The PDK used here is IHP SG13G2 with a modified .lib file: the timing, capacitance and power values were changed, while the .lef, .gds and wire RC files are unchanged. All results below are for the modified .lib, and differ from what the original PDK gives.

`src/rtl/noc_input_unit.sv`:
```
// Local-injection input unit: FWFT flit FIFO plus XY route computation that
// latches the output port on the packet header and holds it until the tail leaves.
//
// state  | meaning
// -------+-----------------------------------------------------------------
// IDLE   | no packet open; stray non-header flits at the head are dropped
// ACTIVE | route latched; head flits are offered to the switch until the tail

`ifndef Noc_Data_Width
`define Noc_Data_Width 32
`endif

module noc_input_unit #(
  parameter int                    ID_X_WIDTH = 4,
  parameter int                    ID_Y_WIDTH = 4,
  parameter logic [ID_X_WIDTH-1:0] X_ID       = '0,
  parameter logic [ID_Y_WIDTH-1:0] Y_ID       = '0,
  parameter int                    DATA_WIDTH = `Noc_Data_Width,
  parameter int                    DEPTH      = 4
) (
  input  logic                         noc_clk,
  input  logic                         noc_rst_n,
  input  logic                         in_valid,
  output logic                         in_ready,
  input  logic [DATA_WIDTH-1:0]        in_flit,
  input  logic                         in_is_header,
  input  logic                         in_is_tail,
  output logic                         out_valid,
  input  logic                         out_ready,
  output logic [DATA_WIDTH-1:0]        out_flit,
  output logic                         out_is_header,
  output logic                         out_is_tail,
  output logic [4:0]                   out_route,
  output logic [$clog2(DEPTH+1)-1:0]   occupancy,
  output logic                         err_drop,
  output logic                         err_hdr
);

  localparam int PTR_W = $clog2(DEPTH);
  localparam int OCC_W = $clog2(DEPTH+1);
  localparam int ENT_W = DATA_WIDTH + 2;

  typedef enum logic {
    ST_IDLE   = 1'b0,
    ST_ACTIVE = 1'b1
  } state_e;

  state_e                  state_q, state_d;
  logic [PTR_W-1:0]        wr_ptr_q, wr_ptr_d;
  logic [PTR_W-1:0]        rd_ptr_q, rd_ptr_d;
  logic [OCC_W-1:0]        occ_q, occ_d;
  logic [4:0]              route_q, route_d;
  logic                    first_q, first_d;
  logic                    rdy_q;
  logic                    err_drop_q, err_drop_d;
  logic                    err_hdr_q, err_hdr_d;
  logic [ENT_W-1:0]        mem_q [DEPTH];

  logic                    full, empty, push, pop, head_valid;
  logic [ENT_W-1:0]        head;
  logic [DATA_WIDTH-1:0]   head_flit;
  logic                    head_hdr, head_tail;
  logic [ID_X_WIDTH-1:0]   dest_x;
  logic [ID_Y_WIDTH-1:0]   dest_y;
  logic [4:0]              route_calc;

  always_comb begin
    full      = (occ_q == OCC_W'(DEPTH));
    empty     = (occ_q == '0);
    head      = mem_q[rd_ptr_q];
    head_flit = head[ENT_W-1:2];
    head_hdr  = head[1];
    head_tail = head[0];
    push      = in_valid & in_ready;
    dest_x    = head_flit[DATA_WIDTH-1 -: ID_X_WIDTH];
    dest_y    = head_flit[DATA_WIDTH-1-ID_X_WIDTH -: ID_Y_WIDTH];
  end

  // Dimension-ordered: resolve X completely before looking at Y.
  always_comb begin
    route_calc = 5'b00001;
    if (dest_x > X_ID)      route_calc = 5'b00010;
    else if (dest_x < X_ID) route_calc = 5'b00100;
    else if (dest_y > Y_ID) route_calc = 5'b01000;
    else if (dest_y < Y_ID) route_calc = 5'b10000;
  end

  always_comb begin
    state_d    = state_q;
    route_d    = route_q;
    first_d    = first_q;
    pop        = 1'b0;
    head_valid = 1'b0;
    err_drop_d = 1'b0;
    err_hdr_d  = 1'b0;
    case (state_q)
      ST_IDLE: begin
        if (!empty) begin
          if (head_hdr) begin
            route_d = route_calc;
            first_d = 1'b1;
            state_d = ST_ACTIVE;
          end else begin
            pop        = 1'b1;
            err_drop_d = 1'b1;
          end
        end
      end
      ST_ACTIVE: begin
        head_valid = !empty;
        if (head_valid && out_ready) begin
          pop     = 1'b1;
          first_d = 1'b0;
          if (head_hdr && !first_q) err_hdr_d = 1'b1;
          if (head_tail)            state_d   = ST_IDLE;
        end
      end
      default: state_d = ST_IDLE;
    endcase
  end

  always_comb begin
    wr_ptr_d = push ? wr_ptr_q + PTR_W'(1) : wr_ptr_q;
    rd_ptr_d = pop  ? rd_ptr_q + PTR_W'(1) : rd_ptr_q;
    case ({push, pop})
      2'b10:   occ_d = occ_q + OCC_W'(1);
      2'b01:   occ_d = occ_q - OCC_W'(1);
      default: occ_d = occ_q;
    endcase
  end

  always_ff @(posedge noc_clk or negedge noc_rst_n) begin
    if (!noc_rst_n) begin
      state_q    <= ST_IDLE;
      wr_ptr_q   <= '0;
      rd_ptr_q   <= '0;
      occ_q      <= '0;
      route_q    <= '0;
      first_q    <= 1'b0;
      rdy_q      <= 1'b0;
      err_drop_q <= 1'b0;
      err_hdr_q  <= 1'b0;
    end else begin
      state_q    <= state_d;
      wr_ptr_q   <= wr_ptr_d;
      rd_ptr_q   <= rd_ptr_d;
      occ_q      <= occ_d;
      route_q    <= route_d;
      first_q    <= first_d;
      rdy_q      <= 1'b1;
      err_drop_q <= err_drop_d;
      err_hdr_q  <= err_hdr_d;
    end
  end

  // Storage needs no reset: occupancy alone decides what is readable.
  always_ff @(posedge noc_clk) begin
    if (push) mem_q[wr_ptr_q] <= {in_flit, in_is_header, in_is_tail};
  end

  assign in_ready      = rdy_q & !full;
  assign out_valid     = head_valid;
  assign out_flit      = head_valid ? head_flit : '0;
  assign out_is_header = head_valid & head_hdr;
  assign out_is_tail   = head_valid & head_tail;
  assign out_route     = (state_q == ST_ACTIVE) ? route_q : 5'b00000;
  assign occupancy     = occ_q;
  assign err_drop      = err_drop_q;
  assign err_hdr       = err_hdr_q;

endmodule

```
`config.mk`:
```
export PLATFORM = ihp-sg13g2
export DESIGN_NAME = noc_input_unit
export DESIGN_NICKNAME = d
export VERILOG_FILES = /design/src/rtl/noc_input_unit.sv
export SDC_FILE = /design/constraint.sdc
export NUM_CORES = 1
export LEC_CHECK = 0
export ABC_AREA = 1
export BUFFER_PORTS_ARGS = -buffer_cell sg13g2_buf_1
export CORE_MARGIN = 18
export CORE_UTILIZATION = 55
export CTS_BUF_LIST = sg13g2_buf_4 sg13g2_buf_8 sg13g2_buf_16
export CTS_CLUSTER_DIAMETER = 40
export CTS_CLUSTER_SIZE = 8
export DETAILED_ROUTE_END_ITERATION = 6
export LIB_FILES = /design/modified/sg13g2_stdcell_typ_1p20V_25C.lib
export PLACE_DENSITY = 0.78
export SYNTH_ARGS = -nofsm -noshare
export SYNTH_HDL_FRONTEND = slang
export SYNTH_SLANG_ARGS = --single-unit
```
`constraint.sdc`:
```
create_clock -name noc_clk -period 2.09 [get_ports noc_clk]
set_clock_uncertainty 0.05 [all_clocks]
set_input_delay 0.418 -clock noc_clk [delete_from_list [all_inputs] [get_ports noc_clk]]
set_output_delay 0.418 -clock noc_clk [all_outputs]
set_load 0.1 [all_outputs]
```
`ihp-sg13g2_excerpts/config.mk`:
```
# Excerpt of ihp-sg13g2/config.mk
# A value set with ?= is a default, which the design's own settings replace.
export DONT_USE_CELLS += \
sg13g2_lgcp_1 \
sg13g2_sighold \
sg13g2_slgcp_1 \
sg13g2_dfrbp_2
export IO_PLACER_V ?= Metal2
export IO_PLACER_H ?= Metal3
export MIN_ROUTING_LAYER    ?= Metal2
export MAX_ROUTING_LAYER    ?= Metal5
```
`ihp-sg13g2_excerpts/tech.lef`:
```
# Excerpt of ihp-sg13g2/lef/sg13g2_tech.lef
LAYER Metal1
  TYPE ROUTING ;
  DIRECTION HORIZONTAL ;
  PITCH 0.42 ;
  WIDTH 0.16 ;
END Metal1
LAYER Metal2
  TYPE ROUTING ;
  DIRECTION VERTICAL ;
  PITCH 0.48 ;
  WIDTH 0.20 ;
END Metal2
LAYER Metal3
  TYPE ROUTING ;
  DIRECTION HORIZONTAL ;
  PITCH 0.42 ;
  WIDTH 0.20 ;
END Metal3
LAYER Metal4
  TYPE ROUTING ;
  DIRECTION VERTICAL ;
  PITCH 0.48 ;
  WIDTH 0.20 ;
END Metal4
LAYER Metal5
  TYPE ROUTING ;
  DIRECTION HORIZONTAL ;
  PITCH 0.42 ;
  WIDTH 0.20 ;
END Metal5
# Excerpt of ihp-sg13g2/lef/sg13g2_stdcell.lef
SITE CoreSite
  CLASS CORE ;
  SIZE 0.48 BY 3.78 ;
END CoreSite
```
`ihp-sg13g2_excerpts/setRC.tcl`:
```
# Excerpt of ihp-sg13g2/setRC.tcl
# kohm/um and pF/um, for estimates until the routed wires are extracted.
set_layer_rc -layer Metal2 -resistance 2.53519E-03 -capacitance 1.69121E-04
set_layer_rc -layer Metal3 -resistance 1.54329E-03 -capacitance 1.82832E-04
set_layer_rc -layer Metal4 -resistance 6.31424E-04 -capacitance 1.66454E-04
set_layer_rc -layer Metal5 -resistance 6.84051E-04 -capacitance 8.57431E-05
set_wire_rc -signal -resistance 2.07259E-03 -capacitance 1.73072E-04
set_wire_rc -clock -resistance 2.48603E-03 -capacitance 1.44812E-04
```
`ihp-sg13g2_excerpts/modified/cells.lib`:
```
/* modified .lib (not the original values) */
/* Excerpt of the modified library that the flow read. It holds, for a selection of cell families,
   the type with the most total area after synthesis (run 1). It also covers part of the worst setup
   path after layout (run 1). Delay tables are given for some arcs of that path, cut to the rows and
   columns near its slews and loads. Of an arc's conditions, only those that set its delay on the
   path are kept. The other tables are samples, cut to their first index points. Other cells,
   attributes and tables are omitted. */
/* /design/modified/sg13g2_stdcell_typ_1p20V_25C.lib (modified) */
library (sg13g2_stdcell_typ_1p20V_25C) {
  delay_model : table_lookup;
  capacitive_load_unit (1,pf);
  leakage_power_unit : "1pW";
  time_unit : "1ns";
  voltage_unit : "1V";
  nom_voltage : 1.2;
  power_lut_template (POWER_7x7ds1) {
    variable_1 : input_transition_time;
    variable_2 : total_output_net_capacitance;
  }
  lu_table_template (TIMING_DELAY_7x7ds1) {
    variable_1 : input_net_transition;
    variable_2 : total_output_net_capacitance;
  }
  power_lut_template (passive_POWER_7x1ds1) {
    variable_1 : input_transition_time;
  }
  cell (sg13g2_a21oi_1) {
    area : 9.072;
    cell_leakage_power : 127.069;
    pin (Y) {
      direction : "output";
      function : "!((A1*A2)+B1)";
      timing () {
        related_pin : "B1";
        timing_sense : negative_unate;
        timing_type : combinational;
        when : "(A1 * !A2)";
        cell_fall (TIMING_DELAY_7x7ds1) {
          index_1 ("0.0186, 0.0966, 0.174");
          index_2 ("0.001, 0.0234");
          values ( \
            "0.017141, 0.0572519", \
            "0.0339173, 0.0928027", \
            "0.0428446, 0.119365" \
          );
        }
      }
      internal_power () {
        related_pin : "B1";
        rise_power (POWER_7x7ds1) {
          index_1 ("0.0186, 0.0966, 0.174");
          index_2 ("0.001, 0.0234, 0.039");
          values ( \
            "0.00266778, 0.00320006, 0.00315096", \
            "0.00259707, 0.00290401, 0.00296115", \
            "0.00278027, 0.00281295, 0.00288373" \
          );
        }
      }
    }
    pin (A1) {
      direction : "input";
      capacitance : 0.00379754;
      rise_capacitance : 0.00376226;
      fall_capacitance : 0.00383282;
    }
    pin (A2) {
      direction : "input";
      capacitance : 0.00384236;
      rise_capacitance : 0.00390073;
      fall_capacitance : 0.00378398;
    }
    pin (B1) {
      direction : "input";
      capacitance : 0.00362665;
      rise_capacitance : 0.00371549;
      fall_capacitance : 0.00353782;
    }
  }
  cell (sg13g2_buf_1) {
    area : 7.2576;
    pin (X) {
      direction : "output";
      function : "A";
      timing () {
        related_pin : "A";
        timing_sense : positive_unate;
        timing_type : combinational;
        cell_rise (TIMING_DELAY_7x7ds1) {
          index_1 ("0.0186, 0.0966, 0.174");
          index_2 ("0.001, 0.0234, 0.039, 0.0648, 0.108, 0.18");
          values ( \
            "0.0258445, 0.0599638, 0.0826233, 0.120026, 0.182504, 0.286633", \
            "0.0431466, 0.0775986, 0.100295, 0.137639, 0.200212, 0.304292", \
            "0.0539698, 0.0888051, 0.111458, 0.148865, 0.211355, 0.315592" \
          );
        }
      }
    }
    pin (A) {
      direction : "input";
      capacitance : 0.00282924;
      rise_capacitance : 0.00286591;
      fall_capacitance : 0.00279256;
    }
  }
  cell (sg13g2_buf_8) {
    area : 23.5872;
    cell_leakage_power : 962.839;
    pin (X) {
      direction : "output";
      function : "A";
    }
    pin (A) {
      direction : "input";
      capacitance : 0.0107072;
      rise_capacitance : 0.0108861;
      fall_capacitance : 0.0105284;
    }
  }
  cell (sg13g2_dfrbpq_1) {
    area : 48.9888;
    cell_leakage_power : 469.675;
    pin (Q) {
      direction : "output";
      function : "IQ";
      timing () {
        related_pin : "CLK";
        timing_sense : non_unate;
        timing_type : rising_edge;
        cell_rise (TIMING_DELAY_7x7ds1) {
          index_1 ("0.0186, 0.0966");
          index_2 ("0.0234, 0.039, 0.0648");
          values ( \
            "0.117425, 0.140382, 0.178473", \
            "0.137642, 0.160661, 0.198562" \
          );
        }
      }
    }
    pin (CLK) {
      direction : "input";
      capacitance : 0.00304665;
      rise_capacitance : 0.00326629;
      fall_capacitance : 0.0027904;
      internal_power () {
        rise_power (passive_POWER_7x1ds1) {
          index_1 ("0.0186, 0.0966, 0.174");
          values ( \
            "0.0173435, 0.016737, 0.0167784" \
          );
        }
      }
    }
    pin (D) {
      direction : "input";
      capacitance : 0.00156158;
      rise_capacitance : 0.00155048;
      fall_capacitance : 0.00157269;
    }
    pin (RESET_B) {
      direction : "input";
      capacitance : 0.00559533;
      rise_capacitance : 0.00560625;
      fall_capacitance : 0.00558622;
    }
    ff (IQ,IQN) {
      clear : "RESET_B'";
      clocked_on : "CLK";
      next_state : "D";
    }
  }
  cell (sg13g2_inv_1) {
    area : 5.4432;
    cell_leakage_power : 117.816;
    pin (Y) {
      direction : "output";
      function : "!(A)";
      timing () {
        related_pin : "A";
        timing_sense : negative_unate;
        timing_type : combinational;
        cell_rise (TIMING_DELAY_7x7ds1) {
          index_1 ("0.0186, 0.0966");
          index_2 ("0.001, 0.0234");
          values ( \
            "0.0102824, 0.0424484", \
            "0.0199167, 0.0636895" \
          );
        }
      }
    }
    pin (A) {
      direction : "input";
      capacitance : 0.0030395;
      rise_capacitance : 0.00309435;
      fall_capacitance : 0.00298465;
    }
  }
  cell (sg13g2_mux2_1) {
    area : 18.144;
    cell_leakage_power : 440.947;
    pin (X) {
      direction : "output";
      function : "(!S*A0)+(S*A1)";
      timing () {
        related_pin : "A0";
        timing_sense : positive_unate;
        timing_type : combinational;
        cell_rise (TIMING_DELAY_7x7ds1) {
          index_1 ("0.0186, 0.0966, 0.174");
          index_2 ("0.001, 0.0234");
          values ( \
            "0.0396589, 0.0751092", \
            "0.0574862, 0.0931036", \
            "0.0696176, 0.105683" \
          );
        }
      }
    }
    pin (A0) {
      direction : "input";
      capacitance : 0.00333666;
      rise_capacitance : 0.00338761;
      fall_capacitance : 0.0032857;
    }
    pin (A1) {
      direction : "input";
      capacitance : 0.00346153;
      rise_capacitance : 0.00351228;
      fall_capacitance : 0.00341078;
    }
    pin (S) {
      direction : "input";
      capacitance : 0.00606037;
      rise_capacitance : 0.00611591;
      fall_capacitance : 0.00600484;
    }
  }
  cell (sg13g2_nand2_1) {
    area : 7.2576;
    cell_leakage_power : 77.1833;
    pin (Y) {
      direction : "output";
      function : "!(A*B)";
      timing () {
        related_pin : "A";
        timing_sense : negative_unate;
        timing_type : combinational;
        cell_rise (TIMING_DELAY_7x7ds1) {
          index_1 ("0.0186, 0.0966, 0.174");
          index_2 ("0.001, 0.0234, 0.039");
          values ( \
            "0.0174929, 0.0668824, 0.100174", \
            "0.0336533, 0.099725, 0.134204", \
            "0.0417181, 0.125747, 0.164344" \
          );
        }
      }
    }
    pin (A) {
      direction : "input";
      capacitance : 0.00253962;
      rise_capacitance : 0.00257632;
      fall_capacitance : 0.00250291;
    }
    pin (B) {
      direction : "input";
      capacitance : 0.00262075;
      rise_capacitance : 0.00272451;
      fall_capacitance : 0.00251698;
    }
  }
  cell (sg13g2_nor2_1) {
    area : 7.2576;
    cell_leakage_power : 113.605;
    pin (Y) {
      direction : "output";
      function : "!(A+B)";
      timing () {
        related_pin : "B";
        timing_sense : negative_unate;
        timing_type : combinational;
        cell_rise (TIMING_DELAY_7x7ds1) {
          index_1 ("0.0186, 0.0966, 0.174");
          index_2 ("0.001, 0.0234, 0.039");
          values ( \
            "0.019494, 0.0923362, 0.141887", \
            "0.0320751, 0.111753, 0.16136", \
            "0.0388708, 0.130047, 0.180361" \
          );
        }
      }
      internal_power () {
        related_pin : "B";
        rise_power (POWER_7x7ds1) {
          index_1 ("0.0186, 0.0966, 0.174");
          index_2 ("0.001, 0.0234, 0.039");
          values ( \
            "0.00324202, 0.0038484, 0.00385204", \
            "0.00312094, 0.00348078, 0.00353233", \
            "0.00334459, 0.00344867, 0.00347631" \
          );
        }
      }
    }
    pin (A) {
      direction : "input";
      capacitance : 0.00337515;
      rise_capacitance : 0.00334352;
      fall_capacitance : 0.00340679;
    }
    pin (B) {
      direction : "input";
      capacitance : 0.00324016;
      rise_capacitance : 0.00332197;
      fall_capacitance : 0.00315833;
    }
  }
  cell (sg13g2_o21ai_1) {
    area : 9.072;
    cell_leakage_power : 120.308;
    pin (Y) {
      direction : "output";
      function : "!((A1+A2)*B1)";
      timing () {
        related_pin : "A1";
        timing_sense : negative_unate;
        timing_type : combinational;
        cell_fall (TIMING_DELAY_7x7ds1) {
          index_1 ("0.0186, 0.0966, 0.174");
          index_2 ("0.001, 0.0234");
          values ( \
            "0.0227079, 0.0692782", \
            "0.035874, 0.0865119", \
            "0.0440441, 0.101086" \
          );
        }
      }
    }
    pin (A1) {
      direction : "input";
      capacitance : 0.00333783;
      rise_capacitance : 0.00342954;
      fall_capacitance : 0.00324613;
    }
    pin (A2) {
      direction : "input";
      capacitance : 0.00330719;
      rise_capacitance : 0.00349226;
      fall_capacitance : 0.00312212;
    }
    pin (B1) {
      direction : "input";
      capacitance : 0.00317753;
      rise_capacitance : 0.00326662;
      fall_capacitance : 0.00308844;
    }
  }
  cell (sg13g2_or2_1) {
    area : 9.072;
    cell_leakage_power : 166.598;
    pin (X) {
      direction : "output";
      function : "(A+B)";
      timing () {
        related_pin : "A";
        timing_sense : positive_unate;
        timing_type : combinational;
        cell_rise (TIMING_DELAY_7x7ds1) {
          index_1 ("0.0186, 0.0966");
          index_2 ("0.001, 0.0234, 0.039");
          values ( \
            "0.049039, 0.106437, 0.144223", \
            "0.0813714, 0.139224, 0.177057" \
          );
        }
      }
    }
    pin (A) {
      direction : "input";
      capacitance : 0.0021725;
      rise_capacitance : 0.00216418;
      fall_capacitance : 0.00218081;
    }
    pin (B) {
      direction : "input";
      capacitance : 0.00202147;
      rise_capacitance : 0.00206708;
      fall_capacitance : 0.00197584;
    }
  }
  cell (sg13g2_tiehi) {
    area : 7.2576;
    cell_leakage_power : 95.8091;
    pin (L_HI) {
      direction : "output";
      function : "1";
    }
  }
  cell (sg13g2_xnor2_1) {
    area : 14.5152;
    cell_leakage_power : 210.348;
    pin (Y) {
      direction : "output";
      function : "!(A^B)";
      timing () {
        related_pin : "A";
        timing_sense : non_unate;
        timing_type : combinational;
        cell_rise (TIMING_DELAY_7x7ds1) {
          index_1 ("0.0186, 0.0966");
          index_2 ("0.001, 0.0234");
          values ( \
            "0.0446048, 0.15286", \
            "0.067189, 0.179238" \
          );
        }
      }
    }
    pin (A) {
      direction : "input";
      capacitance : 0.00663371;
      rise_capacitance : 0.00667288;
      fall_capacitance : 0.00659455;
    }
    pin (B) {
      direction : "input";
      capacitance : 0.00600421;
      rise_capacitance : 0.00602934;
      fall_capacitance : 0.00597907;
    }
  }
}
```
The following results are with the modified .lib, not the original.
Yosys cells after proc, flatten, opt, wreduce, memory -nomap -nowiden. Memory sizes are Yosys's and may differ from the RTL's. Cells that the tools add are included.

Reduce and logical (&&, ||, !) cells: 9. $add $sub $neg: 4. Bitwise logic cells: 6. Mux-type cells: 25. Equality and inequality tests: 6. Order comparisons: 2.

Operators by type and width (count): 32-bit two-way mux (1); 1-bit two-way mux (17); 5-bit two-way mux (2); 4-bit by 1-bit > comparator with 1-bit output (second input constant) (2); 1-bit one-hot mux with 2 select lines (3); 3-bit one-hot mux with 2 select lines (1); 3-bit AND reduction (2); 2-bit by 1-bit adder with 2-bit output (second input constant) (2); 1-bit AND (4); 4-bit two-way mux (1); 2-bit != test (second input constant) (2); 3-bit by 1-bit adder with 3-bit output (second input constant) (1); 3-bit equality test (second input constant) (1); 1-bit zero test (3); 3-bit zero test (1); 3-bit by 1-bit subtractor with 3-bit output (second input constant) (1); 2-bit by 1-bit equality test with 1-bit output (second input constant) (1); 2-bit equality test (second input constant) (1); 1-bit logical AND (2); 2-bit by 1-bit != test with 1-bit output (second input constant) (1); 1-bit NOT (2); 2-bit nonzero test (1).

Word-level logic and storage cells: 62. Memories: 1. Input port bits: 38. Bits in registers: 17. Output and inout bits: 46. Memory bits (writable): 136.

Memory list: mem_q (words 4, bits a word 34, read ports 1, clocked after Yosys merged registers in 0, wr ports 1, line 57) `logic [ENT_W-1:0] mem_q [DEPTH];`.

Longest topological paths before layout. Gate-level depths: netlist (run 1).

Depth after elaboration: 7. Gate-level depth with buffers: 12. Depth with buffers taken out: 12.

Worst setup path before layout (run 1). No wires, ideal clock.

Path kind: reg2out. Start: register occ_q[0] (netlist: occupancy[0]). End: output port out_flit[29]. Data required time: 1622 ps. Buffers on the path: 0. Slack: 276 ps. Stages on the path, launching flop included: 7. Arrival time: 1346 ps. Cell sequence: dfrbpq_1 -> nor2_2 -> inv_4 -> nor2_1 -> nor2_1 -> inv_1 -> nor3_1.

Longest elaborated chain between the ends: 4.

RTL lines: from (decl) (line 51) `logic [OCC_W-1:0] occ_q, occ_d;`; from (signal assigned) (line 137) `occ_q <= '0;`; from (signal assigned) (line 147) `occ_q <= occ_d;`; 3-bit zero test (line 69) `empty = (occ_q == '0);`; 1-bit zero test (line 110) `head_valid = !empty;`; 1-bit two-way mux (line 96) `case (state_q)`; named net out_valid (line 28) `output logic out_valid,`; 32-bit two-way mux (line 163) `assign out_flit = head_valid ? head_flit : '0;`; to (decl) (line 30) `output logic [DATA_WIDTH-1:0] out_flit,`.

The timed path passes the listed nets, and every way through them passes these cells.

Worst setup path in the final report (run 1).
Start: register rd_ptr_q[0]. End: output port out_flit[9].

Longest elaborated chain between the ends: 2.

RTL lines: from (decl) (line 50) `logic [PTR_W-1:0] rd_ptr_q, rd_ptr_d;`; from (signal assigned) (line 146) `rd_ptr_q <= rd_ptr_d;`; memory read 4 x 34 bit; 32-bit two-way mux (line 163).

No other way between the ends.

Cells and area after synthesis (run 1), for the excerpt's cell types.
Instances and area: dfrbpq_1 (count 151, area 7397.3 µm²); a21oi_1 (count 127, area 1152.1 µm²); nor2_1 (count 150, area 1088.6 µm²); o21ai_1 (count 90, area 816.5 µm²); buf_8 (count 27, area 636.9 µm²); inv_1 (count 90, area 489.9 µm²); mux2_1 (count 25, area 453.6 µm²); nand2_1 (count 49, area 355.6 µm²); buf_1 (count 12, area 87.1 µm²); xnor2_1 (count 4, area 58.1 µm²); or2_1 (count 1, area 9.1 µm²); tiehi (count 1, area 7.3 µm²); other types (15) (count 89, area 1235.6 µm²); total (count 816, area 13787.6 µm²).

Cell delays on the worst setup path of the routed design (run 1). Extracted parasitics: loads include the wires, and delays are computed at the effective capacitance, not at the whole load.

Path kind: reg2out. Launch clock arrival: 0.1913 ns.

Arc by arc: dfrbpq_1 (pins CLK -> Q, edges rise -> rise, input wire delay 0.0000 ns, input slew 0.0128 ns, fanout 5, load capacitance 0.0266 pF, arc delay 0.1205 ns); buf_1 (pins A -> X, edges rise -> rise, input wire delay 0.0003 ns, input slew 0.0604 ns, fanout 8, load capacitance 0.0504 pF, arc delay 0.1082 ns); buf_1 (pins A -> X, edges rise -> rise, input wire delay 0.0009 ns, input slew 0.1093 ns, fanout 8, load capacitance 0.0426 pF, arc delay 0.1071 ns); buf_1 (pins A -> X, edges rise -> rise, input wire delay 0.0005 ns, input slew 0.0929 ns, fanout 7, load capacitance 0.0356 pF, arc delay 0.0943 ns); buf_1 (pins A -> X, edges rise -> rise, input wire delay 0.0003 ns, input slew 0.0783 ns, fanout 8, load capacitance 0.0446 pF, arc delay 0.1038 ns); o21ai_1 (pins A1 -> Y, edges rise -> fall, input wire delay 0.0008 ns, input slew 0.0971 ns, fanout 1, load capacitance 0.0044 pF, arc delay 0.0437 ns); a21oi_1 (pins B1 -> Y, edges fall -> rise, input wire delay 0.0000 ns, input slew 0.0256 ns, fanout 1, load capacitance 0.0048 pF, arc delay 0.0534 ns); a21oi_1 (pins B1 -> Y, edges rise -> fall, input wire delay 0.0000 ns, input slew 0.0505 ns, fanout 1, load capacitance 0.0050 pF, arc delay 0.0326 ns); nor2_1 (pins B -> Y, edges fall -> rise, input wire delay 0.0000 ns, input slew 0.0480 ns, fanout 1, load capacitance 0.0034 pF, arc delay 0.0324 ns); buf_1 (pins A -> X, edges rise -> rise, input wire delay 0.0000 ns, input slew 0.0281 ns, fanout 1, load capacitance 0.1017 pF, arc delay 0.1748 ns).

Arrival time: 1.0662 ns. Data required time: 1.6220 ns. Slack: 0.5558 ns.

The following results are with the modified .lib, not the original.
==> results.md, run 1 <==
- Final ANT Viol Nets: 0
- Insertion delay to the later sink of the worst-skew pair: 190 ps
- Die area: 37,800 um^2
- End of the worst register-to-register path: mem_q[2][1]
- I/O Pins: 84
- I/O Buffers: 81
- Antenna violations before repair: 0
- Period utilisation layout: 0.734
- Routed WL: 23,400 um
- P&R area growth vs syn: 18.8%
- Compound-Gate Fraction of Synth Area: 0.179
- Crit path to: out_flit[9]
- Setup crit start: rd_ptr_q[0]
- Yosys reg bits: 151
- Pre-CTS WS: 749 ps
- Power Density: 1290 nW/um^2
- CTS Sinks: 151
- Cts repair resizes: 0
- Pins over their fanout limit: 1
- Site Rows: 41
- Max Freq: 652 MHz
- Status: finished, violations left
- Area post-placement: 14,800 um^2
- Lkg Pwr: 898 nW
- Worst slew margin: 0.911
- Xor and xnor area share after synthesis: 0.00421
- Synth Cell Area: 13,800 um^2
- Post-Synthesis Cells: 816
- Final max-slew violation count: 0
- Diodes inserted: 0
- Largest net degree at the start of global routing: 17
- Crit path capture type: primary output
- Via density: 5.31
- Initial Util: 0.563
- Root buf cell: buf_8
- Total GRT Usage: 0.0848
- Setup Total Neg Slack: 0 ps
- Power Total: 21.1 mW
- Area contributors post-synth: dfrbpq_1 (54%), a21oi_1 (8.4%), nor2_1 (7.9%), o21ai_1 (5.9%), buf_8 (4.6%)
- Core box area: 24,500 um^2
- Most instantiated cells after synthesis: dfrbpq_1 (151), nor2_1 (150), a21oi_1 (127)
- DP HPWL: 17,900 um
- Setup slack after layout: 556 ps
- Die Wd: 194 um
- Top_reg_cell synth: dfrbpq_1
- # Taps: 0
- 1st-pass router iterations: 4
- First-pass GRT wire length: 37,500 um
- Max H-tree Level: 5
- Largest family of logic cells by synthesized area: compound AO/OA/AOI/OAI gates
- Sequential area share after synthesis: 0.537
- Worst EP arrival: 1070 ps
- Cell variety after synth: 27
- Count leader, synth: dfrbpq_1
- CTS tree: built
- Final Hold Fails: 0
- Final GP Congestion: 0.471
- GRT Residual Overflow: 0
- DRC: 0
- Failing checks: fanout limit
- Reg2Reg Depth: 12
- Vias: 5,883
- Fin area: 16,400 um^2
- Layout Nets: 1,139
- FF-to-FF setup slack: 1120 ps
- Setup Fix Bufs, Post-CTS: 0
- Unrepaired setup endpoints after global routing: no
- Hold-fix buffers, CTS: 0
- Post-layout min period: 1530 ps
- YS warnings: 1
- Die Height: 194 um
- Slew @ Worst Pin: 223 ps
- CP Data Required Time: 1620 ps
- Vias in the first global route: 6,055
- TritonCTS Buffers: 49
- Max Cap Viol: 0
- Yosys top cell area share: 0.537
- DRT iter0 DRCs: 264
- Setup Viol. Count Final: 0
- R2r startpoint: occupancy[0]
- WS Path Type: flip-flop to primary output
- WL per Instance: 21.2 um
- Reg clk slew, reported paths: 10 ps
- Synth area leader: dfrbpq_1
- Hold Crit Class: flip-flop to flip-flop
- Mux share of post-synthesis cell area: 0.0329
- CTS max path bufs: 3
- Average cell area after synthesis: 16.9 um^2
- CP max FO: 8
- Worst VDD drop: 0.0418 V
- Crit path launch type: flip-flop
- Simple-gate share of the synthesized area: 0.131
- Share of cells above drive strength 1: 0.0921
placed cells by master (no fill, tap or decap), types with 2 or more instances in the layout:
master	netlist	layout
nor2b_1	10	10
xnor2_1	4	4
buf_8	27	33
nor2_2	8	8
tiehi	1	137
inv_1	90	99
buf_1	12	153
dfrbpq_1	151	151
a21oi_2	34	34
tielo	1	2
a21oi_1	127	127
mux2_1	25	25
nor3_2	3	3
o21ai_1	90	90
nor2_1	150	150
inv_4	2	2
nor3_1	7	7
buf_16	5	16
nand2_2	2	2
nand2_1	49	49
layer usage:
metal / wire length [um] / part of all wire / GRT usage / vias to the layer above
Metal1: - / - / - / 3211
Metal2: 12400 / 0.53 / 0.210 / 2585
Metal3: 10500 / 0.45 / 0.137 / 85
Metal4: 510 / 0.022 / 0 / 2
Metal5: 3 / 0.00013 / 0 / -
how the worst min path moves through the flow:
stage	startpoint	to	slack, ps	depth (start not counted)
detailed placement	first_q	err_hdr	90	1
floorplan	first_q	err_hdr	70	1
finish	first_q	err_hdr	80	1
CTS	first_q	err_hdr	80	1
global route	first_q	err_hdr	80	1
global placement	first_q	err_hdr	80	1
report_power, final:
group	internal, mW	switching, mW
sequential	9.13	0.469
clock	4.27	1.13
combinational	2.14	3.98
total	15.5	5.58
cell type report:
type,count,area (um^2)
clock buffers,49,1500
clock inverters,9,49.0
inverters,93,519
fillers,1213,8100
multi-input cells,513,4780
repair buffers,154,1120
tie cells,139,1010
flip-flops and latches,151,7400
per-stage QoR:
stage,instances,util,hold slack [ps]
global placement,1050,0.606,77.9
detailed placement,1050,0.606,85.5
finish,1108,0.669,83.0
CTS,1108,0.669,82.9
floorplan,953,-,71.1
global route,1108,0.669,84.2
critical path: stages (launching register included):
cell and delay (ps):
dfrbpq_1 120, buf_1 110, buf_1 110, buf_1 90, buf_1 100, o21ai_1 40
a21oi_1 50, a21oi_1 30, nor2_1 30, buf_1 170
logic make-up after synthesis:
| family | count (synthesis) |
|---|---|
| compound gates | 251 |
| other cells | 2 |
| xor+xnor | 4 |
| simple gates | 233 |
| mux | 25 |
| buf+inv | 150 |
| flops | 151 |
registers in the layout (all words and copies together) (netlist names):
register   count
wr_ptr_q       2
first_q        1
rdy_q          1
err_drop       1
occupancy      3
route_q        3
rd_ptr_q       2
mem_q        136
err_hdr        1
state_q        1
(Power assumes the default switching activity.)
==> run 2, diff against run 1 <==
Settings changed: ABC_AREA 1 to 0, PLACE_DENSITY 0.78 to 0.79.
Clock period 2.09 ns to 1.6 ns, I/O delays scaled along.
The following results are with the modified .lib, not the original.
==> results.md, run 2 <==
- 1st-pass router iterations: 4 (unchanged)
- Finished Core Util: 0.695 (+0.0262)
- Slew @ Worst Pin: 356 ps (+133 ps)
- Largest register by flop count: mem_q
- Synth Cell Area: 12,600 um^2 (-8.4%)
- DRT iter0 DRCs: 188 (-29%)
- Yosys top cell area share: 0.586 (+0.0494)
- Top_reg_cell synth: dfrbpq_1
- I/O Buffers: 81 (unchanged)
- CTS max path bufs: 3 (unchanged)
- Count leader, synth: dfrbpq_1
- GRT Residual Overflow: 0 (unchanged)
- Final ANT Viol Nets: 0 (unchanged)
- End of the worst register-to-register path: route_q[3]
- Status: finished, violations left
- DRC: 0 (unchanged)
- Worst slew margin: 0.858 (-0.0531)
- Crit path capture type: primary output
- Vias in the first global route: 4,710 (-22%)
- Max Cap Viol: 0 (unchanged)
- Period utilisation layout: 0.857
- Max H-tree Level: 5 (unchanged)
- CP Data Required Time: 1230 ps (-390 ps)
- Final Hold Fails: 0 (unchanged)
- Power Density: 1830 nW/um^2 (+42%)
- Share of cells above drive strength 1: 0.0765 (-0.0156)
- Insertion delay to the later sink of the worst-skew pair: 190 ps (about the same)
- Max FFs per register: 136 (unchanged)
- Unrepaired setup endpoints after global routing: no
- Hold-fix buffers, CTS: 0 (unchanged)
- FF-to-FF setup slack: 610 ps (-510 ps)
- Average cell area after synthesis: 27.9 um^2 (+65%)
- Setup Fix Bufs, Post-CTS: 0 (unchanged)
- Routed WL: 20,600 um (-12%)
- Most common cell after layout, fill and taps aside: dfrbpq_1
- CTS tree: built
- Worst EP arrival: 1000 ps (-70 ps)
- WL per Instance: 28.2 um (+33%)
- YS warnings: 1 (unchanged)
- I/O Pins: 84 (unchanged)
- WS Path Type: flip-flop to primary output
- Antenna violations before repair: 0 (unchanged)
- Cell variety after synth: 29 (+7.4%)
- Max Freq: 729 MHz
- Area contributors post-synth: dfrbpq_1 (59%), mux2_1 (20%), mux4_1 (10%), buf_8 (2.8%), and2_1 (2.7%)
- TritonCTS Buffers: 49 (unchanged)
- Hold Crit Class: flip-flop to flip-flop
- Root buf cell: buf_8
- Diodes inserted: 0 (unchanged)
- CTS Sinks: 151 (unchanged)
- Vias: 4,126 (-30%)
- Die area: 35,200 um^2 (-6.9%)
- HP Start: first_q
- Most instantiated cells after synthesis: dfrbpq_1 (151), mux2_1 (137), and2_1 (38)
- Reg2Reg Depth: 6 (-6)
- Core box area: 22,300 um^2 (-8.9%)
- Cts repair resizes: 0 (unchanged)
- Pins over their fanout limit: 1 (unchanged)
- Die Height: 188 um (-3.5%)
- DP HPWL: 15,300 um (-15%)
- WHS Path Cells: 1 (unchanged)
- Sequential area share after synthesis: 0.586 (+0.0494)
- Die Wd: 188 um (-3.5%)
- Setup Total Neg Slack: 0 ps (unchanged)
- P&R area growth vs syn: 22.8%
- # Taps: 0 (unchanged)
- Reg clk slew, reported paths: 10 ps (about the same)
- R2r startpoint: rd_ptr_q[0]
- Setup Viol. Count Final: 0 (unchanged)
- Min-Delay Endpoint: err_hdr
- Lkg Pwr: 842 nW (-6.3%)
- Crit path launch type: flip-flop
- CP max FO: 8 (unchanged)
- Total GRT Usage: 0.0812 (-0.00367)
- Via density: 5.64 (+6.2%)
- Post-Synthesis Cells: 452 (-45%)
- Failing checks: fanout limit
- Initial Util: 0.566 (+0.00303)
- Post-layout min period: 1370 ps
- Final GP Congestion: 0.497 (+5.5%)
- Largest net degree at the start of global routing: 17 (unchanged)
- Synth area leader: dfrbpq_1
- Fillers: 923 (-24%)
- Final max-slew violation count: 0 (unchanged)
- Layout Nets: 763 (-33%)
- Worst VDD drop: 0.0161 V (-62%)
- Yosys reg bits: 151 (unchanged)
- Most frequent cells in the layout: dfrbpq_1 (151), mux2_1 (137), tiehi (137)
- Site Rows: 39 (-4.9%)
- First-pass GRT wire length: 33,000 um (-12%)
## run 2: changes by cell type after synthesis, moves of 33 or more
cell,delta
a21oi_1,-127
a21oi_2,-33
and2_1,+38
inv_1,-83
mux2_1,+112
mux4_1,+34
nand2_1,-38
nor2_1,-147
o21ai_1,-87
## run 2: power breakdown
part	switching (mW)	internal (mW)	total, mW
Clock	1.46	5.57	7.03
Combinational	3.69	4.80	8.49
Sequential	0.757	12.0	12.8
Total	5.91	22.4	28.3
## run 2: logic make-up (layout without fill, tap and decap cells)
| kind of cell | after synthesis | count (layout) | synth area share |
|---|---|---|---|
| multiplexers | 171 | 171 | 0.300 |
| AO/OA/AOI/OAI | 6 | 6 | 0.00561 |
| other | 2 | 139 | 0.00115 |
| AND/OR/NAND/NOR | 75 | 75 | 0.0548 |
| flip-flops | 151 | 151 | 0.586 |
| XOR/XNOR | 6 | 6 | 0.00690 |
| buffers and inverters | 41 | 184 | 0.0461 |
## run 2: critical path: stages (launching register included)
cell      delay (ps)
dfrbpq_1         130
inv_1             30
nand2_1           50
nand2_1           90
inv_1             70
buf_1             90
buf_1             90
and2_1            70
buf_1            180
## run 2: how the worst max path moves through the flow
stage	from	cells past startpoint	slack, ps	end
5_1_grt	occupancy[2]	8	80	out_flit[1]
2_1_floorplan	occupancy[0]	7	210	out_flit[10]
6_report	occupancy[2]	8	230	out_flit[1]
3_3_place_gp	occupancy[2]	8	450	out_flit[1]
4_1_cts	occupancy[2]	8	180	out_flit[10]
3_5_place_dp	occupancy[2]	8	400	out_flit[10]
## run 2: per-layer routing
layer | vias up | routed length (um) | GRT usage
Metal1 | 2200 | - | -
Metal3 | 54 | 9100 | 0.129
Metal4 | 0 | 271 | 0
Metal5 | - | 0 | 0
Metal2 | 1872 | 11300 | 0.205
## run 2: layout make-up
class	instances	area (um^2)	area share
clock inverter	9	49.0	0.00316
sequential	151	7400	0.477
tie	139	1010	0.0651
clock buffer	49	1500	0.0971
inverter	7	38.1	0.00246
timing repair buffer	119	869	0.0561
multi-input combinational	258	4630	0.299
## run 2: metrics by stage
step | hold WS [ps] | worst slack [ps] | total power, mW | area [um^2] | instances
final | 86.3 | 229 | 28.3 | 15500 | 732
after floorplan | 73.1 | 212 | 20.3 | 13600 | 589
after CTS | 84.4 | 182 | 28.4 | 15500 | 732
after global placement | 78.5 | 451 | 21.2 | 13900 | 674
after detailed placement | 85.9 | 396 | 21.4 | 13900 | 674
after global routing | 86.4 | 79.1 | 29.1 | 15500 | 732
==> run 3, diff against run 2 <==
Settings changed: CORE_UTILIZATION 55 to 40, PLACE_DENSITY 0.79 to 0.61.
The following results are with the modified .lib, not the original.
==> results.md, run 3 (synthesis gave the netlist of run 2 again) <==
- Insertion delay to the later sink of the worst-skew pair: 190 ps (about the same)
- Setup Viol. Count Final: 0 (unchanged)
- Post-layout min period: 1370 ps (+0.518 ps)
- Die Height: 214 um (+14%)
- DRT iter0 DRCs: 160 (-15%)
- Max Cap Viol: 0 (unchanged)
- Vias in the first global route: 4,753 (+0.91%)
- I/O Buffers: 81 (unchanged)
- WS Path Type: flip-flop to primary output
- 1st-pass router iterations: 4 (unchanged)
- Die area: 45,600 um^2 (+30%)
- Hold slack: 82.5 ps (-3.86 ps)
- Most frequent cells in the layout: dfrbpq_1 (151), mux2_1 (137), tiehi (137)
- Sw Pwr: 5.94 mW (+0.57%)
- Largest net degree at the start of global routing: 17 (unchanged)
- Metal2 wire length: 11,500 um (+1.9%)
- Fillers: 1,678 (+82%)
- Metal4 WL: 52 um (-81%)
- # Taps: 0 (unchanged)
- Pins over their fanout limit: 1 (unchanged)
- Setup Total Neg Slack: 0 ps (unchanged)
- First-pass GRT wire length: 33,900 um (+2.5%)
- P&R area growth vs syn: 23.3%
- DRC: 0 (unchanged)
- Period utilisation layout: 0.857 (about the same)
- DP HPWL: 16,000 um (+4.6%)
- Unrepaired setup endpoints after global routing: no
- Worst slew margin: 0.909 (+0.0516)
- CP Cell Sequence: inv_1 -> nand2_1 -> nand2_1 -> inv_1 -> buf_1 -> buf_1 -> and2_1 -> buf_1
- Final ANT Viol Nets: 0 (unchanged)
- DR WL Metal3: 10,100 um (+11%)
- Routed WL: 21,600 um (+4.9%)
- Setup Fix Bufs, Post-CTS: 0 (unchanged)
- Via density: 5.55 (-1.6%)
- Largest register by flop count: mem_q
- Max FFs per register: 136 (unchanged)
- Hold-fix buffers, CTS: 0 (unchanged)
- Failing checks: fanout limit
- Lkg Pwr: 1680 nW (+100%)
- Most common cell after layout, fill and taps aside: dfrbpq_1
- Final Hold Fails: 0 (unchanged)
- Critical Path Max Stage Delay: 180 ps (about the same)
- CP max FO: 7 (-1)
- CP bufs+invs: 5 (unchanged)
- Slowest CP cell: buf_1
- Root buf cell: buf_8
- Antenna violations before repair: 0 (unchanged)
- CTS max path bufs: 3 (unchanged)
- Flop pwr share: 0.449 (-0.003)
- Layout Nets: 768 (+0.66%)
- GRT Residual Overflow: 0 (unchanged)
- WL per Instance: 29.4 um (+4.2%)
- Worst EP arrival: 1000 ps (about the same)
- Vias: 4,089 (-0.90%)
- Share of cells above drive strength 1: 0.103 (+0.0266)
- Crit path launch type: flip-flop
- Multi-input gate area: 4630 um^2 (unchanged)
- Final GP Congestion: 0.499 (+0.44%)
- Hold Crit Class: flip-flop to flip-flop
- Logic pwr share: 0.304 (+0.004)
- Cell mode on critical path: buf_1
- Core box area: 30,800 um^2 (+38%)
- Max Freq: 729 MHz (about the same)
- Site Rows: 46 (+18%)
- FF+latch area: 7400 um^2 (unchanged)
- Diodes inserted: 0 (unchanged)
- TritonCTS Buffers: 49 (unchanged)
- Reg clk slew, reported paths: 10 ps (about the same)
- Slew @ Worst Pin: 227 ps (-129 ps)
- Power Density: 1830 nW/um^2 (+0.15%)
- CTS Sinks: 151 (unchanged)
- Max H-tree Level: 5 (unchanged)
- Total GRT Usage: 0.0660 (-0.0152)
- Final max-slew violation count: 0 (unchanged)
- I/O Pins: 84 (unchanged)
- CTS tree: built
- Uppermost layer routed: Metal4
- Status: finished, violations left
- Worst VDD drop: 0.0197 V (+22%)
- CP Data Required Time: 1230 ps (about the same)
- Net Sw Frac: 0.209 (about the same)
- Crit path capture type: primary output
- Initial Util: 0.410 (-0.156)
- Int Pwr: 22.6 mW (+0.63%)
- Top delay family on crit path: buffers and inverters
- Clock Power Share: 0.247 (about the same)
- Cts repair resizes: 0 (unchanged)
- Die Wd: 214 um (+14%)
## run 3: worst reg2reg max path: stages (launching register included)
cell      delay (ps)
dfrbpq_1         190
buf_2            140
buf_1            110
mux4_1           140
nor4_1           110
nand3_1          110
nand2b_1          70
nand2_1           20
## run 3: area by class of cell
type	count	area share
flip-flops and latches	151	0.475
tie cells	139	0.0648
repair buffers	124	0.0605
multi-input cells	258	0.297
clock buffers	49	0.0966
clock inverters	9	0.00315
inverters	7	0.00245
## run 3: power by group through the flow
stage                     sequential, mW  clock, mW  combinational (mW)
final                               12.8       7.05                8.65
after global routing                13.0       7.30                9.06
after CTS                           12.8       7.12                8.74
after detailed placement            12.9          0                8.70
after global placement              12.8          0                8.67
after floorplan                     12.7          0                7.62
## run 3: layer usage
metal | GRT usage | vias up
Metal5 | 0 | -
Metal4 | 0 | 0
Metal3 | 0.112 | 8
Metal2 | 0.157 | 1867
Metal1 | - | 2214
## run 3: final timing paths
| path | end | startpoint | slack [ps] | depth (start not counted) |
|---|---|---|---|---|
| setup / recovery | out_flit[14] | occupancy[2] | 230 | 8 |
| hold / removal | err_hdr | first_q | 80 | 1 |
| setup reg to reg | route_q[3] | rd_ptr_q[0] | 600 | 7 |
| hold reg to reg | err_hdr | first_q | 80 | 1 |
| max in group asynchronous | route_q[1] | noc_rst_n | 1100 | 2 |
| min in group asynchronous | rd_ptr_q[1] | noc_rst_n | 250 | 1 |
## run 3: through the flow
stage	cells	area [um^2]	worst slack, ps	total power, mW	util
4_1_cts	737	15600	176	28.7	0.506
3_3_place_gp	679	14000	462	21.5	0.455
3_5_place_dp	679	14000	414	21.6	0.455
6_report	737	15600	229	28.5	0.506
2_1_floorplan	589	13600	212	20.3	-
5_1_grt	737	15600	112	29.3	0.506
